**src/rtl/ext_unit_pipe.sv**
```systemverilog
// Pipelined immediate extender (ZERO/SIGN/BRANCH/UPPER) behind a valid/ready
// handshake with a 2-entry skid buffer. Optional transfer counter: EXT_UNIT_CNT_EN.
module ext_unit_pipe #(
  parameter int IN_W  = 16,
  parameter int OUT_W = 32,
  parameter int TAG_W = 5
) (
  input  logic             clk,
  input  logic             reset,
  input  logic             in_valid,
  output logic             in_ready,
  input  logic [IN_W-1:0]  in_imm,
  input  logic [1:0]       in_mode,
  input  logic [TAG_W-1:0] in_tag,
  output logic             out_valid,
  input  logic             out_ready,
  output logic [OUT_W-1:0] out_data,
  output logic [TAG_W-1:0] out_tag
`ifdef EXT_UNIT_CNT_EN
  ,
  output logic [31:0]      xfer_count
`endif
);

  typedef enum logic [1:0] {M_ZERO = 2'd0, M_SIGN = 2'd1, M_BRANCH = 2'd2, M_UPPER = 2'd3} mode_t;
  typedef enum logic [1:0] {EMPTY, ONE, TWO} state_t;

  state_t             r_state;
  logic               r_out_valid;
  logic               r_in_ready;
  logic [OUT_W-1:0]   r_out_data;
  logic [TAG_W-1:0]   r_out_tag;
  logic [OUT_W-1:0]   r_sk_data;
  logic [TAG_W-1:0]   r_sk_tag;

  logic [OUT_W-1:0]   w_sext;
  logic [OUT_W-1:0]   w_ext;
  logic               w_acc;
  logic               w_drain;

  assign w_acc   = in_valid & r_in_ready;
  assign w_drain = r_out_valid & out_ready;
  assign w_sext  = {{(OUT_W-IN_W){in_imm[IN_W-1]}}, in_imm};

  always_comb begin
    w_ext = '0;
    case (mode_t'(in_mode))
      M_ZERO:   w_ext = {{(OUT_W-IN_W){1'b0}}, in_imm};
      M_SIGN:   w_ext = w_sext;
      M_BRANCH: w_ext = w_sext << 2;
      M_UPPER:  w_ext = {in_imm, {(OUT_W-IN_W){1'b0}}};
      default:  w_ext = '0;
    endcase
  end

  always_ff @(posedge clk) begin
    if (reset) begin
      r_state     <= EMPTY;
      r_out_valid <= 1'b0;
      r_in_ready  <= 1'b1;
      r_out_data  <= '0;
      r_out_tag   <= '0;
      r_sk_data   <= '0;
      r_sk_tag    <= '0;
    end else begin
      case (r_state)
        EMPTY: begin
          if (w_acc) begin
            r_out_data  <= w_ext;
            r_out_tag   <= in_tag;
            r_out_valid <= 1'b1;
            r_state     <= ONE;
          end
        end
        ONE: begin
          if (w_acc && w_drain) begin
            r_out_data <= w_ext;
            r_out_tag  <= in_tag;
          end else if (w_acc) begin
            // Consumer stalled: park the new result and stop accepting.
            r_sk_data  <= w_ext;
            r_sk_tag   <= in_tag;
            r_in_ready <= 1'b0;
            r_state    <= TWO;
          end else if (w_drain) begin
            r_out_valid <= 1'b0;
            r_state     <= EMPTY;
          end
        end
        TWO: begin
          if (w_drain) begin
            r_out_data <= r_sk_data;
            r_out_tag  <= r_sk_tag;
            r_in_ready <= 1'b1;
            r_state    <= ONE;
          end
        end
        default: begin
          r_state     <= EMPTY;
          r_out_valid <= 1'b0;
          r_in_ready  <= 1'b1;
        end
      endcase
    end
  end

`ifdef EXT_UNIT_CNT_EN
  logic [31:0] r_xfer_count;

  always_ff @(posedge clk) begin
    if (reset)
      r_xfer_count <= '0;
    else if (w_drain)
      r_xfer_count <= r_xfer_count + 32'd1;
  end

  assign xfer_count = r_xfer_count;
`endif

  assign in_ready  = r_in_ready;
  assign out_valid = r_out_valid;
  assign out_data  = r_out_data;
  assign out_tag   = r_out_tag;

endmodule

```
**config.mk**
```make
export PLATFORM = ihp-sg13g2
export DESIGN_NAME = ext_unit_pipe
export DESIGN_NICKNAME = d
export VERILOG_FILES = /design/src/rtl/ext_unit_pipe.sv
export SDC_FILE = /design/constraint.sdc
export NUM_CORES = 1
export LEC_CHECK = 0
export BUFFER_PORTS_ARGS = -buffer_cell sg13g2_buf_2
export CORE_MARGIN = 20
export CORE_UTILIZATION = 59
export CTS_BUF_LIST = sg13g2_buf_8
export DETAILED_ROUTE_END_ITERATION = 16
export GPL_TIMING_DRIVEN = 0
export PLACE_DENSITY = 0.83
export REMOVE_ABC_BUFFERS = 1
export SLEW_MARGIN = 10
export SYNTH_ARGS = -nofsm -noshare
export SYNTH_HDL_FRONTEND = slang
export SYNTH_SLANG_ARGS = --single-unit
```
**constraint.sdc**
```tcl
create_clock -name clk -period 1.55 [get_ports clk]
set_input_delay 0 -clock clk [delete_from_list [all_inputs] [get_ports clk]]
set_output_delay 0 -clock clk [all_outputs]
set_load 0.05 [all_outputs]
```
# Word-level counts from Yosys, hierarchy flattened
# Index checks and enable logic that the tools add are counted.
[totals]
regBits = 78
wordCells = 58
[op_classes]
eq_ne = 13
muxes = 24
bitwise = 5
n_reduce_logical = 9
[op_table]
columns = ["cell", "n"]
rows = [
  ["case mux 32 bit (4 select lines)", 1],
  ["2-to-1 mux 32 bit", 3],
  ["case mux 32 bit (3 select lines)", 1],
  ["2-to-1 mux 5 bit", 3],
  ["case mux 5 bit (3 select lines)", 1],
  ["!= test 2 bit (second input constant)", 7],
  ["AND reduction 4 bit", 3],
  ["2-to-1 mux 2 bit", 5],
  ["2-to-1 mux 1 bit", 7],
  ["== test 2 bit (second input constant)", 3],
  ["case mux 1 bit (3 select lines)", 2],
  ["case mux 2 bit (3 select lines)", 1],
  ["AND reduction 5 bit", 1],
  ["== test 2 x 1 -> 1 bit (second input constant)", 2],
  ["zero test 2 bit", 2],
  ["!= test 3 bit (second input constant)", 1],
  ["inverter 1 bit", 3],
  ["AND reduction 3 bit", 1],
  ["nonzero test 3 bit", 1],
  ["AND 1 bit", 2],
  ["logical AND 1 bit", 1],
]

# Logic depth before layout (Yosys ltp)
# Gate-level depths: netlist (run 1).
[depth]
ltp_word = 5
mapped_depth = 8

# Worst setup path before layout (run 1)
# OpenSTA, ideal clock, no wires.
[synth_timing]
path_type = "reg2reg"
from = "register r_out_valid, in the netlist out_valid"
to = "register r_out_data[17], in the netlist out_data[17]"
setup_ps = 121
arrival_ps = 1137
t_required_ps = 1429
setup_slack_ps = 292
stages_incl_launch_ff = 8
path_buffers = 3
period_less_slack_ps = 1258
cell_sequence = "dfrbpq_1 > nand4_1 > or2_1 > buf_1 > buf_8 > buf_8 > a221oi_1 > nand2b_1"
[synth_via]
elab_chain_cells = 4
[synth_rtl]
columns = ["item", "line_no", "source"]
rows = [
  ["from (decl)", "29", "logic r_out_valid;"],
  ["from (signal assigned)", "59", "r_out_valid <= 1'b0;"],
  ["from (signal assigned)", "71", "r_out_valid <= 1'b1;"],
  ["from (signal assigned)", "86", "r_out_valid <= 1'b0;"],
  ["AND 1 bit *", "42", "assign w_drain = r_out_valid & out_ready;"],
  ["logical AND 1 bit", "76", "if (w_acc && w_drain) begin"],
  ["!= test 2 bit (no source line)", "--", ""],
  ["AND reduction 4 bit (no source line) *", "--", ""],
  ["to (signal assigned)", "69", "r_out_data <= w_ext;"],
  ["to (signal assigned)", "77", "r_out_data <= w_ext;"],
  ["to (signal assigned)", "92", "r_out_data <= r_sk_data;"],
  ["to (decl)", "31", "logic [OUT_W-1:0] r_out_data;"],
]
# Every way passes the cells marked *; elsewhere a longest branch is shown, timed or not.
# A chain may end at the register's enable or synchronous reset.

# Worst setup path in the final report (run 1)
[layout_timing]
from = "register r_state[1]"
to = "register r_sk_data[12]"
[layout_via]
elab_chain_cells = 2
[layout_rtl]
columns = ["item", "line_no", "source"]
rows = [
  ["from (decl)", "28", "state_t r_state;"],
  ["from (signal assigned)", "58", "r_state <= EMPTY;"],
  ["from (signal assigned)", "72", "r_state <= ONE;"],
  ["from (signal assigned)", "84", "r_state <= TWO;"],
  ["== test 2 x 1 -> 1 bit", "66", "case (r_state)"],
  ["AND reduction 3 bit (no source line)", "--", ""],
  ["to (signal assigned)", "81", "r_sk_data <= w_ext;"],
  ["to (decl)", "33", "logic [OUT_W-1:0] r_sk_data;"],
]
# No other way between the ends.

==> reports/metrics.yaml, run 1 <==
synthesis:
  synth_ff_type: "dfrbpq_1"
  synth.area.mux_share_pct: 3.27
  synth_xor_xnor_area_share_pct: 0
  ys_types: 27
  seq_area_frac_synth_pct: 45.9
  synth_area_leaders: "dfrbpq_1, a221oi_1, nor3_1, nand2b_1, nand4_1"
  netlist.area_leader.share_pct: 45.9
  synth_compound_area_share_pct: 14.7
  synth_seq_cells: 78
  synth_comb_area_leader: "simple AND/OR/NAND/NOR gates"
  yosysWarnings: 1
  netlist_area_sq_mm: 0.00832
  syn_avg_cell_area_sq_um: 16.4
  synthCells: 508
  yosysTopAreaCell: "dfrbpq_1"
  yosys.area_share.simple_pct: 27.5
placed_design:
  port-buffer-count: 65
  postPlaceCellArea_sq_mm: 0.00942
  hpwl_microns: 14100
  gp_congestion: 0.512
  dp_cells: 676
routing:
  avgRoutedWirePerCell_microns: 26.7
  via_per_inst: 6.51
  via_count: 4579
  drc: 0
  drt-initial-drc-count: 378
  postRouteAntennaNets: 0
  firstDrtPassIters: 5
  wirelength_microns: 18700
power:
  p_seq_share_pct: 57.4
  total_leakage_power_uw: 0.276
  p_comb_share_pct: 17.0
  p_per_area_mw_per_mm2: 526
  p_int_uw: 4060
  p_switching_uw: 1180
  ir_worst_vdd_mv: 7.36
  p_clk_share_pct: 25.6
  p_sw_share_pct: 22.5
timing:
  min_period_ps: 1470
  rsz0062_at_grt: "no"
  fmaxAchievable_mhz: 682
  hold_violations: 0
  timing.setup.tns_ps: 0
  holdWs_ps: 42.9
  final_max_slew_viol_count: 0
  finalCritPeriodShare_pct: 94.6
  clock_skew_ps: 4.93
  drv_fanout: 1
  timing_worst_slew_pin_value_ps: 236
  slew_headroom_pct: 90.6
  finalSetupViolCount: 0
worst_hold_path:
  holdPathEnd: "out_valid$_SDFFE_PP0P_"
  hold_depth: 4
  hold_start: "out_ready"
  hold_path.class: "primary input to flip-flop"
floorplanning:
  die-area_sq_mm: 0.0252
  row_count: 30
  tap_cells: 0
  start_util_pct: 61.9
  core_area_sq_mm: 0.0134
  die_h_microns: 159
  top_level_ports: 66
  die_w_microns: 159
clocking:
  path_clk_slew_ps: 30
  insertion_delay_ps: 230
  numCtsBuffers: 17
  cts_tree: "done"
  cts_root_buf: "buf_8"
  clock_path_buffers: 2
  cts_max_level: 4
  clkSinkCount: 78
finish:
  final-instance-count-excl-fill: 703
  post-route-util_pct: 74.2
  fin_nets: 730
  drive_above_1_share_pct: 14.8
  syn_to_final_growth_pct: 20.0
  final_area_sq_mm: 0.00998
  n_antenna_cell: 0
global_route:
  grt_pass1_vias: 4488
  track_usage_pct: 10.1
  grt-ovfl-total: 0
  grt_max_degree: 17
  antenna_found_initial: 0
  grt_pass1_wl_microns: 29700
worst_setup_path:
  setup.worst_path.class: "flip-flop to flip-flop"
  cp-start-kind: "flip-flop"
  r2r.worst_path.cells: 8
  required_ps: 1650
  cp_slowest_stage_delay_ps: 240
  crit_top_cell: "buf_2"
  cp-end-kind: "flip-flop"
  reg2reg_setup_slack_ps: 80
  r2r_start: "r_state[1]$_SDFFE_PP0P_"
  r2r-end: "r_sk_data[12]$_SDFFE_PP0P_"
  path_cells: "buf_1 -> nor2b_1 -> and4_1 -> buf_2 -> buf_2 -> buf_2 -> and3_1 -> nor3_1"
  crit_buf_inv: 4
  crit_arrival_ps: 1570
  crit_path_max_fanout: 8
  crit_family: "buffers and inverters"
  cpMaxStageDelayCell: "and4_1"
run_status:
  violations: "fanout limit"
  status: "finished, violations left"
job:
  cap_violations: 0
layout by cell type (no fill, tap or decap):
cell and instances:
dlygate4sd3_1 5, nor3_1 45, dfrbpq_1 78, nand3_1 2, nand2_1 37, tiehi 78, buf_1 71, or2_1 1
o21ai_1 17, inv_1 4, and2_1 22, a22oi_1 13, nor2_1 31, buf_2 83, a21oi_1 15, buf_8 17
nand3b_1 15, or2_2 1, buf_4 2, and3_1 14, and4_1 1, nand2b_1 44, a221oi_1 38, a21oi_2 1
a21o_1 18, nand4_1 30, mux2_1 15, nor2b_1 5
state kept, by name, summed over array words and instances (netlist names):
name and flops:
r_sk_data 32, in_ready 1, out_data 32, r_state 2, out_tag 5, r_sk_tag 5, out_valid 1
what timing repair did:
item / 4_1_cts / 5_1_grt
setup endpoints to repair: 7 / 41
hold endpoints to repair: 5 / 0
setup buffers: 1 / 3
gates resized for setup: 4 / 19
hold buffers: 5 / 0
gates cloned: 0 / 0
pin swaps: 3 / 3
worst max path at each step:
| stage | startpoint | end | slack, ps | cells past startpoint |
|---|---|---|---|---|
| 6_report | r_state[1]$_SDFFE_PP0P_ | r_sk_data[12]$_SDFFE_PP0P_ | 80 | 8 |
| 5_1_grt | r_state[1]$_SDFFE_PP0P_ | r_sk_data[21]$_SDFFE_PP0P_ | 5 | 8 |
| 4_1_cts | in_ready$_SDFFE_PP1P_ | out_data[14]$_SDFFE_PP0P_ | 10 | 7 |
| 3_5_place_dp | r_state[1]$_SDFFE_PP0P_ | r_sk_data[12]$_SDFFE_PP0P_ | -60 | 8 |
| 3_3_place_gp | r_state[1]$_SDFFE_PP0P_ | out_data[6]$_SDFFE_PP0P_ | -560 | 4 |
| 2_1_floorplan | in_ready$_SDFFE_PP1P_ | out_data[16]$_SDFFE_PP0P_ | -50 | 4 |
power by group through the flow:
stage	logic (uW)	registers [uW]	clock network, uW
floorplan	354	3200	0
global placement	770	3030	0
detailed placement	853	3040	0
CTS	868	3010	1350
global route	964	3020	1420
finish	892	3010	1340
cells by family (layout without fill, tap and decap cells):
logic type | after synthesis | after routing
mux | 15 | 15
flops | 78 | 78
buf+inv | 64 | 182
simple gates | 248 | 248
compound gates | 102 | 102
other cells | 1 | 78
cells in the mapped netlist (13+ instances only):
master    instances
mux2_1           15
nand2_1          37
a21o_1           18
buf_1            26
and2_1           22
nand2b_1         44
nand3b_1         15
dfrbpq_1         78
nor2_1           31
o21ai_1          17
and3_1           14
buf_2            25
a22oi_1          13
nor3_1           45
a21oi_1          15
nand4_1          30
a221oi_1         38
layout make-up:
cell class,instances,area (sq um)
flip-flops and latches,78,3820
tie cells,78,566
inverters,2,10.9
multi-input cells,365,3790
clock buffers,17,401
fillers,600,3460
clock inverters,2,10.9
repair buffers,161,1380
metrics by stage:
| stage | setup slack, ps | total power (uW) |
|---|---|---|
| after global routing | 4.53 | 5410 |
| final | 83.4 | 5250 |
| after global placement | -560 | 3800 |
| after floorplan | -47.0 | 3550 |
| after detailed placement | -56.4 | 3890 |
| after CTS | 10.3 | 5230 |
worst min-delay path, stage by stage:
cell and delay, ps:
buf_2 70, a21oi_1 70, nor2_1 60, nor2_1 30
metal layers:
metal | share of wire [%] | track usage [%] | vias up | wire length, microns
Metal1 | - | - | 2218 | -
Metal2 | 49 | 26.4 | 2135 | 9270
Metal3 | 44 | 15.3 | 220 | 8210
Metal4 | 6.7 | 0.0179 | 6 | 1250
Metal5 | 0.032 | 0 | - | 6
Power figures use the tool's default switching activity.
==> run 2: changes to the inputs <==
--- a/config.mk
+++ b/config.mk
@@ -6,11 +6,12 @@
 export NUM_CORES = 1
 export LEC_CHECK = 0
 export BUFFER_PORTS_ARGS = -buffer_cell sg13g2_buf_2
-export CORE_MARGIN = 20
+export CORE_MARGIN = 18
 export CORE_UTILIZATION = 59
 export CTS_BUF_LIST = sg13g2_buf_8
 export DETAILED_ROUTE_END_ITERATION = 16
 export GPL_TIMING_DRIVEN = 0
+export MAX_ROUTING_LAYER = Metal4
 export PLACE_DENSITY = 0.83
 export REMOVE_ABC_BUFFERS = 1
 export SLEW_MARGIN = 10
==> reports/metrics.yaml, run 2 (synthesis results as in run 1) <==
run_status:
  status: "finished, violations left"  # unchanged
  violations: "fanout limit"  # unchanged
worst_setup_path:
  required_ps: 1650  # about the same
  crit_arrival_ps: 1540  # was 1570 ps
  cp-end-kind: "flip-flop"  # unchanged
  crit_path_max_fanout: 8  # unchanged
  cp_slowest_stage_delay_ps: 240  # about the same
  setup.worst_path.class: "flip-flop to flip-flop"  # unchanged
  path_cells: "nand4_1 -> or2_1 -> buf_1 -> buf_1 -> buf_2 -> buf_2 -> a221oi_1 -> nand2b_1"  # was buf_1 -> nor2b_1 -> and4_1 -> buf_2 -> buf_2 -> buf_2 -> and3_1 -> nor3_1
  cp-start-kind: "flip-flop"  # unchanged
  crit_buf_inv: 4  # unchanged
  crit_family: "buffers and inverters"  # unchanged
  cpMaxStageDelayCell: "dfrbpq_1"  # was and4_1
placed_design:
  dp_slack_ps: -249  # was -56.4 ps
  postPlaceCellArea_sq_mm: 0.00942  # unchanged
  gp_congestion: 0.583  # was 0.512
  port-buffer-count: 65  # unchanged
  hpwl_microns: 14300  # was 14,100 microns
floorplanning:
  start_util_pct: 60.1  # was 61.9%
  core_area_sq_mm: 0.0138  # was 0.0134 sq mm
  die_h_microns: 155  # was 159 microns
  die-area_sq_mm: 0.0239  # was 0.0252 sq mm
  row_count: 31  # was 30
  die_w_microns: 155  # was 159 microns
  tap_cells: 0  # unchanged
  top_level_ports: 66  # unchanged
global_route:
  grt_pass1_vias: 4496  # was 4,488
  antenna_found_initial: 0  # unchanged
  gr-usage-metal2_pct: 29.0  # was 26.4%
  grt_pass1_wl_microns: 30100  # was 29,700 microns
  busiest_layer: "Metal2"  # unchanged
  grt-ovfl-total: 0  # unchanged
  track_usage_pct: 15.2  # was 10.1%
  metal3_usage_pct: 16.1  # was 15.3%
  grt_max_degree: 17  # unchanged
  grt.metal4_usage_pct: 0.211  # was 0.0179%
timing:
  min_period_ps: 1430  # was 1470 ps
  fin_ws_ps: 117  # was 83.4 ps
  slew_headroom_pct: 90.9  # was 90.6%
  finalCritPeriodShare_pct: 92.4  # was 94.6%
  final_max_slew_viol_count: 0  # unchanged
  drv_fanout: 1  # unchanged
  timing_worst_slew_pin_value_ps: 229  # was 236 ps
  finalSetupViolCount: 0  # unchanged
  hold_violations: 0  # unchanged
  timing.setup.tns_ps: 0  # unchanged
  clock_skew_ps: 6.16  # was 4.93 ps
  fmaxAchievable_mhz: 698  # was 682 MHz
  rsz0062_at_grt: "no"  # unchanged
clocking:
  cts_root_buf: "buf_8"  # unchanged
  clock_path_buffers: 2  # unchanged
  cts_max_level: 4  # unchanged
  insertion_delay_ps: 230  # about the same
  numCtsBuffers: 17  # unchanged
  clkSinkCount: 78  # unchanged
  path_clk_slew_ps: 30  # about the same
  cts_tree: "done"  # unchanged
finish:
  fin_nets: 730  # unchanged
  post-route-util_pct: 72.0  # was 74.2%
  drive_above_1_share_pct: 13.7  # was 14.8%
  n_antenna_cell: 0  # unchanged
  syn_to_final_growth_pct: 19.7  # was 20.0%
  final_area_sq_mm: 0.00996  # was 0.00998 sq mm
  final_common_cell: "buf_1"  # was buf_2
  mostFrequentLayoutCells: "buf_1, tiehi, dfrbpq_1"  # was buf_2, dfrbpq_1, tiehi
power:
  total_leakage_power_uw: 0.296  # was 0.276 uW
  p_per_area_mw_per_mm2: 525  # was 526 mW/mm^2
  ir_worst_vdd_mv: 10.9  # was 7.36 mV
routing:
  firstDrtPassIters: 5  # unchanged
  avgRoutedWirePerCell_microns: 26.8  # was 26.7 microns
  via_count: 4597  # was 4,579
  drt-initial-drc-count: 422  # was 378
  drc: 0  # unchanged
  via_per_inst: 6.54  # was 6.51
  wirelength_microns: 18900  # was 18,700 microns
  postRouteAntennaNets: 0  # unchanged
job:
  cap_violations: 0  # unchanged
worst_hold_path:
  hold_path.class: "primary input to flip-flop"  # unchanged
==> run 2: cell types whose count changed in the layout (fill, tap and decap cells not counted) <==
| cell | delta |
|---|---|
| buf_2 | -9 |
| or2_2 | -1 |
| buf_1 | +10 |
| nor2b_1 | -1 |
| buf_4 | -1 |
| dfrbpq_2 | +1 |
| and4_2 | +1 |
| dfrbpq_1 | -1 |
| and4_1 | -1 |
| nor2b_2 | +1 |
| or2_1 | +1 |
==> run 2: cell type report <==
cell class	count	area [sq um]
fill	661	3870
sequential	78	3820
multi-input combinational	365	3800
inverter	2	10.9
tie	78	566
timing repair buffer	161	1360
clock buffer	17	401
clock inverter	2	10.9
==> run 2: metal layers <==
| layer | up-vias | wire length, microns |
|---|---|---|
| Metal2 | 2151 | 9770 |
| Metal5 | - | 0 |
| Metal4 | 0 | 1310 |
| Metal3 | 237 | 7800 |
| Metal1 | 2209 | - |
==> run 2: path summary, 6_finish.rpt <==
check                             from                   endpoint  slack [ps]  cells past startpoint
max             out_valid$_SDFFE_PP0P_  out_data[29]$_SDFFE_PP0P_         120                      8
min                          out_ready     out_valid$_SDFFE_PP0P_          40                      4
max reg2reg     out_valid$_SDFFE_PP0P_  out_data[29]$_SDFFE_PP0P_         120                      8
min reg2reg  out_data[19]$_SDFFE_PP0P_  out_data[19]$_SDFFE_PP0P_         300                      2
==> run 2: per-stage QoR <==
stage | total power [uW] | instances | hold slack, ps
after CTS | 5220 | 701 | 26.8
final | 5230 | 703 | 36.6
after global placement | 3800 | 588 | 176
after detailed placement | 3890 | 676 | 182
after floorplan | 3550 | 523 | 52.7
after global routing | 5400 | 703 | 41.3
==> run 2: report_power, final <==
part | switching, uW | internal (uW)
logic | 582 | 304
clock network | 534 | 801
registers | 59.0 | 2950
total | 1180 | 4060
==> run 2: what timing repair did <==
action | 4_1_cts | 5_1_grt
setup endpoints to repair | 20 | 29
gates resized for setup | 4 | 10
pin swaps | 3 | 1
cloned | 0 | 0
endpoints found under the hold margin | 5 | 0
hold buffers | 5 | 0
setup buffers | 2 | 3
==> run 2: worst register-to-register path: cells and delay by family, from the launching register on <==
kind                   cells  stage delay (ps)
AO/OA/AOI/OAI              1              180
buffers and inverters      4              500
flip-flops                 1              240
AND/OR/NAND/NOR            3              380
==> run 3: changes to the inputs <==
==> constraint.sdc (replaced) <==
create_clock -name clk -period 1.41 [get_ports clk]
set_input_delay 0 -clock clk [delete_from_list [all_inputs] [get_ports clk]]
set_output_delay 0 -clock clk [all_outputs]
set_load 0.05 [all_outputs]
==> reports/metrics.yaml, run 3 (synthesis results as in run 1) <==
run_status:
  status: "finished, violations left"  # unchanged
  violations: "fanout limit"  # unchanged
power:
  p_clk_share_pct: 25.4  # was 25.5%
  total_leakage_power_uw: 0.294  # was 0.296 uW
  ir_worst_vdd_mv: 12.8  # was 10.9 mV
  p_comb_share_pct: 17.2  # was 16.9%
  p_sw_share_pct: 22.5  # was 22.4%
  p_seq_share_pct: 57.4  # was 57.6%
  p_switching_uw: 1300  # was 1180 uW
  p_per_area_mw_per_mm2: 575  # was 525 mW/mm^2
  p_int_uw: 4480  # was 4060 uW
job:
  cap_violations: 0  # unchanged
floorplanning:
  die_w_microns: 155  # unchanged
  start_util_pct: 60.1  # unchanged
  die-area_sq_mm: 0.0239  # unchanged
  core_area_sq_mm: 0.0138  # unchanged
  row_count: 31  # unchanged
  die_h_microns: 155  # unchanged
  tap_cells: 0  # unchanged
  top_level_ports: 66  # unchanged
placed_design:
  postPlaceCellArea_sq_mm: 0.00942  # unchanged
  hpwl_microns: 14300  # unchanged
  gp_congestion: 0.583  # unchanged
  port-buffer-count: 65  # unchanged
worst_hold_path:
  hold_path.class: "primary input to flip-flop"  # unchanged
timing:
  hold_violations: 0  # unchanged
  finalSetupViolCount: 0  # unchanged
  timing_worst_slew_pin_value_ps: 224  # was 229 ps
  slew_headroom_pct: 91.1  # was 90.9%
  holdWs_ps: 40.4  # was 36.6 ps
  final_max_slew_viol_count: 0  # unchanged
  fmaxAchievable_mhz: 739  # was 698 MHz
  min_period_ps: 1350  # was 1430 ps
  drv_fanout: 1  # unchanged
  clock_skew_ps: 6.66  # was 6.16 ps
  finalCritPeriodShare_pct: 95.9  # was 92.4%
finish:
  final_area_sq_mm: 0.0100  # was 0.00996 sq mm
  mostFrequentLayoutCells: "buf_2, tiehi, dfrbpq_1"  # was buf_1, tiehi, dfrbpq_1
  syn_to_final_growth_pct: 20.7  # was 19.7%
  final_common_cell: "buf_2"  # was buf_1
  drive_above_1_share_pct: 16.5  # was 13.7%
  n_antenna_cell: 0  # unchanged
  fin_nets: 731  # was 730
worst_setup_path:
  setup.worst_path.class: "flip-flop to flip-flop"  # unchanged
  path_cells: "buf_2 -> nor2b_2 -> and4_2 -> buf_4 -> buf_4 -> buf_4 -> nor2_1 -> nor3_1"  # was nand4_1 -> or2_1 -> buf_1 -> buf_1 -> buf_2 -> buf_2 -> a221oi_1 -> nand2b_1
  crit_top_cell: "buf_4"
  required_ps: 1490  # was 1650 ps
  crit_arrival_ps: 1440  # was 1540 ps
  cpMaxStageDelayCell: "and4_2"  # was dfrbpq_1
  cp-start-kind: "flip-flop"  # unchanged
  crit_path_max_fanout: 8  # unchanged
  cp-end-kind: "flip-flop"  # unchanged
  cp_slowest_stage_delay_ps: 230  # was 240 ps
routing:
  via_count: 4550  # was 4,597
  via_per_inst: 6.46  # was 6.54
  drt-initial-drc-count: 417  # was 422
  wl_metal4_microns: 1380  # was 1310 microns
  wirelength_microns: 19100  # was 18,900 microns
  wl_metal2_microns: 9870  # was 9770 microns
  avgRoutedWirePerCell_microns: 27.1  # was 26.8 microns
  wl_metal3_microns: 7820  # was 7800 microns
  firstDrtPassIters: 5  # unchanged
  postRouteAntennaNets: 0  # unchanged
  drc: 0  # unchanged
clocking:
  insertion_delay_ps: 230  # about the same
  clkSinkCount: 78  # unchanged
  cts_root_buf: "buf_8"  # unchanged
  cts_max_level: 4  # unchanged
  path_clk_slew_ps: 30  # about the same
  numCtsBuffers: 17  # unchanged
  cts_tree: "done"  # unchanged
  clock_path_buffers: 2  # unchanged
global_route:
  grt_pass1_wl_microns: 30300  # was 30,100 microns
  antenna_found_initial: 0  # unchanged
  track_usage_pct: 15.3  # was 15.2%
  grt_max_degree: 17  # unchanged
  grt_pass1_vias: 4534  # was 4,496
  grt-ovfl-total: 0  # unchanged
==> run 3: cell count changes in the layout (fill, tap and decap cells not counted) <==
cell | before | now
a21o_1 | 18 | 17
a21o_2 | 0 | 1
buf_1 | 81 | 65
buf_2 | 74 | 86
buf_4 | 1 | 5
buf_8 | 17 | 18
dfrbpq_1 | 77 | 76
dfrbpq_2 | 1 | 2
or2_1 | 2 | 1
or2_2 | 0 | 1
==> run 3: power by group through the flow <==
stage	registers, uW	logic [uW]	clock network, uW
after global placement	3330	843	0
after global routing	3330	1070	1560
after floorplan	3520	389	0
final	3310	994	1470
after CTS	3310	964	1480
after detailed placement	3340	937	0
==> run 3: layout make-up <==
cell class | instances | area, sq um
Sequential cell | 78 | 3820
Multi-Input combinational cell | 365 | 3800
Fill cell | 652 | 3790
Timing Repair Buffer | 162 | 1430
Tie cell | 78 | 566
Clock buffer | 17 | 401
Clock inverter | 2 | 10.9
Inverter | 2 | 10.9
==> run 3: final timing paths <==
| check | from | endpoint | slack, ps | cells after the start |
|---|---|---|---|---|
| max | r_state[1]$_SDFFE_PP0P_ | r_sk_data[12]$_SDFFE_PP0P_ | 60 | 8 |
| min | out_ready | out_valid$_SDFFE_PP0P_ | 40 | 4 |
| max reg2reg | r_state[1]$_SDFFE_PP0P_ | r_sk_data[12]$_SDFFE_PP0P_ | 60 | 8 |
| min reg2reg | out_data[21]$_SDFFE_PP0P_ | out_data[21]$_SDFFE_PP0P_ | 300 | 2 |
==> run 3: metal layers <==
| metal | global-route usage (%) | up-vias | part of all wire, % |
|---|---|---|---|
| Metal5 | - | - | 0 |
| Metal4 | 0.0769 | 0 | 7.2 |
| Metal3 | 16.4 | 254 | 41 |
| Metal2 | 29.1 | 2090 | 52 |
| Metal1 | - | 2206 | - |
==> run 3: worst max-delay path: cells and delay by family, from the launching register on <==
family,cells,cell delay (ps)
buf+inv,4,520
flops,1,190
simple gates,4,500
==> run 3: per-stage QoR <==
step | power, uW | std cells | TNS (ps) | utilization [%] | setup slack, ps
floorplan | 3910 | 523 | -7920 | - | -187
global placement | 4180 | 588 | -36610 | 63.4 | -713
detailed placement | 4280 | 676 | -4860 | 68.1 | -389
CTS | 5760 | 704 | 0 | 72.2 | 2.73
global route | 5960 | 704 | -8.85 | 72.6 | -8.85
finish | 5780 | 704 | 0 | 72.6 | 57.3
==> run 3: what timing repair did <==
action                     CTS  global route
hold endpoints to repair     5             0
gates resized for setup     15            22
pin swaps                    4             4
setup buffers                5             2
setup endpoints to repair   41            50
hold buffers                 5             0
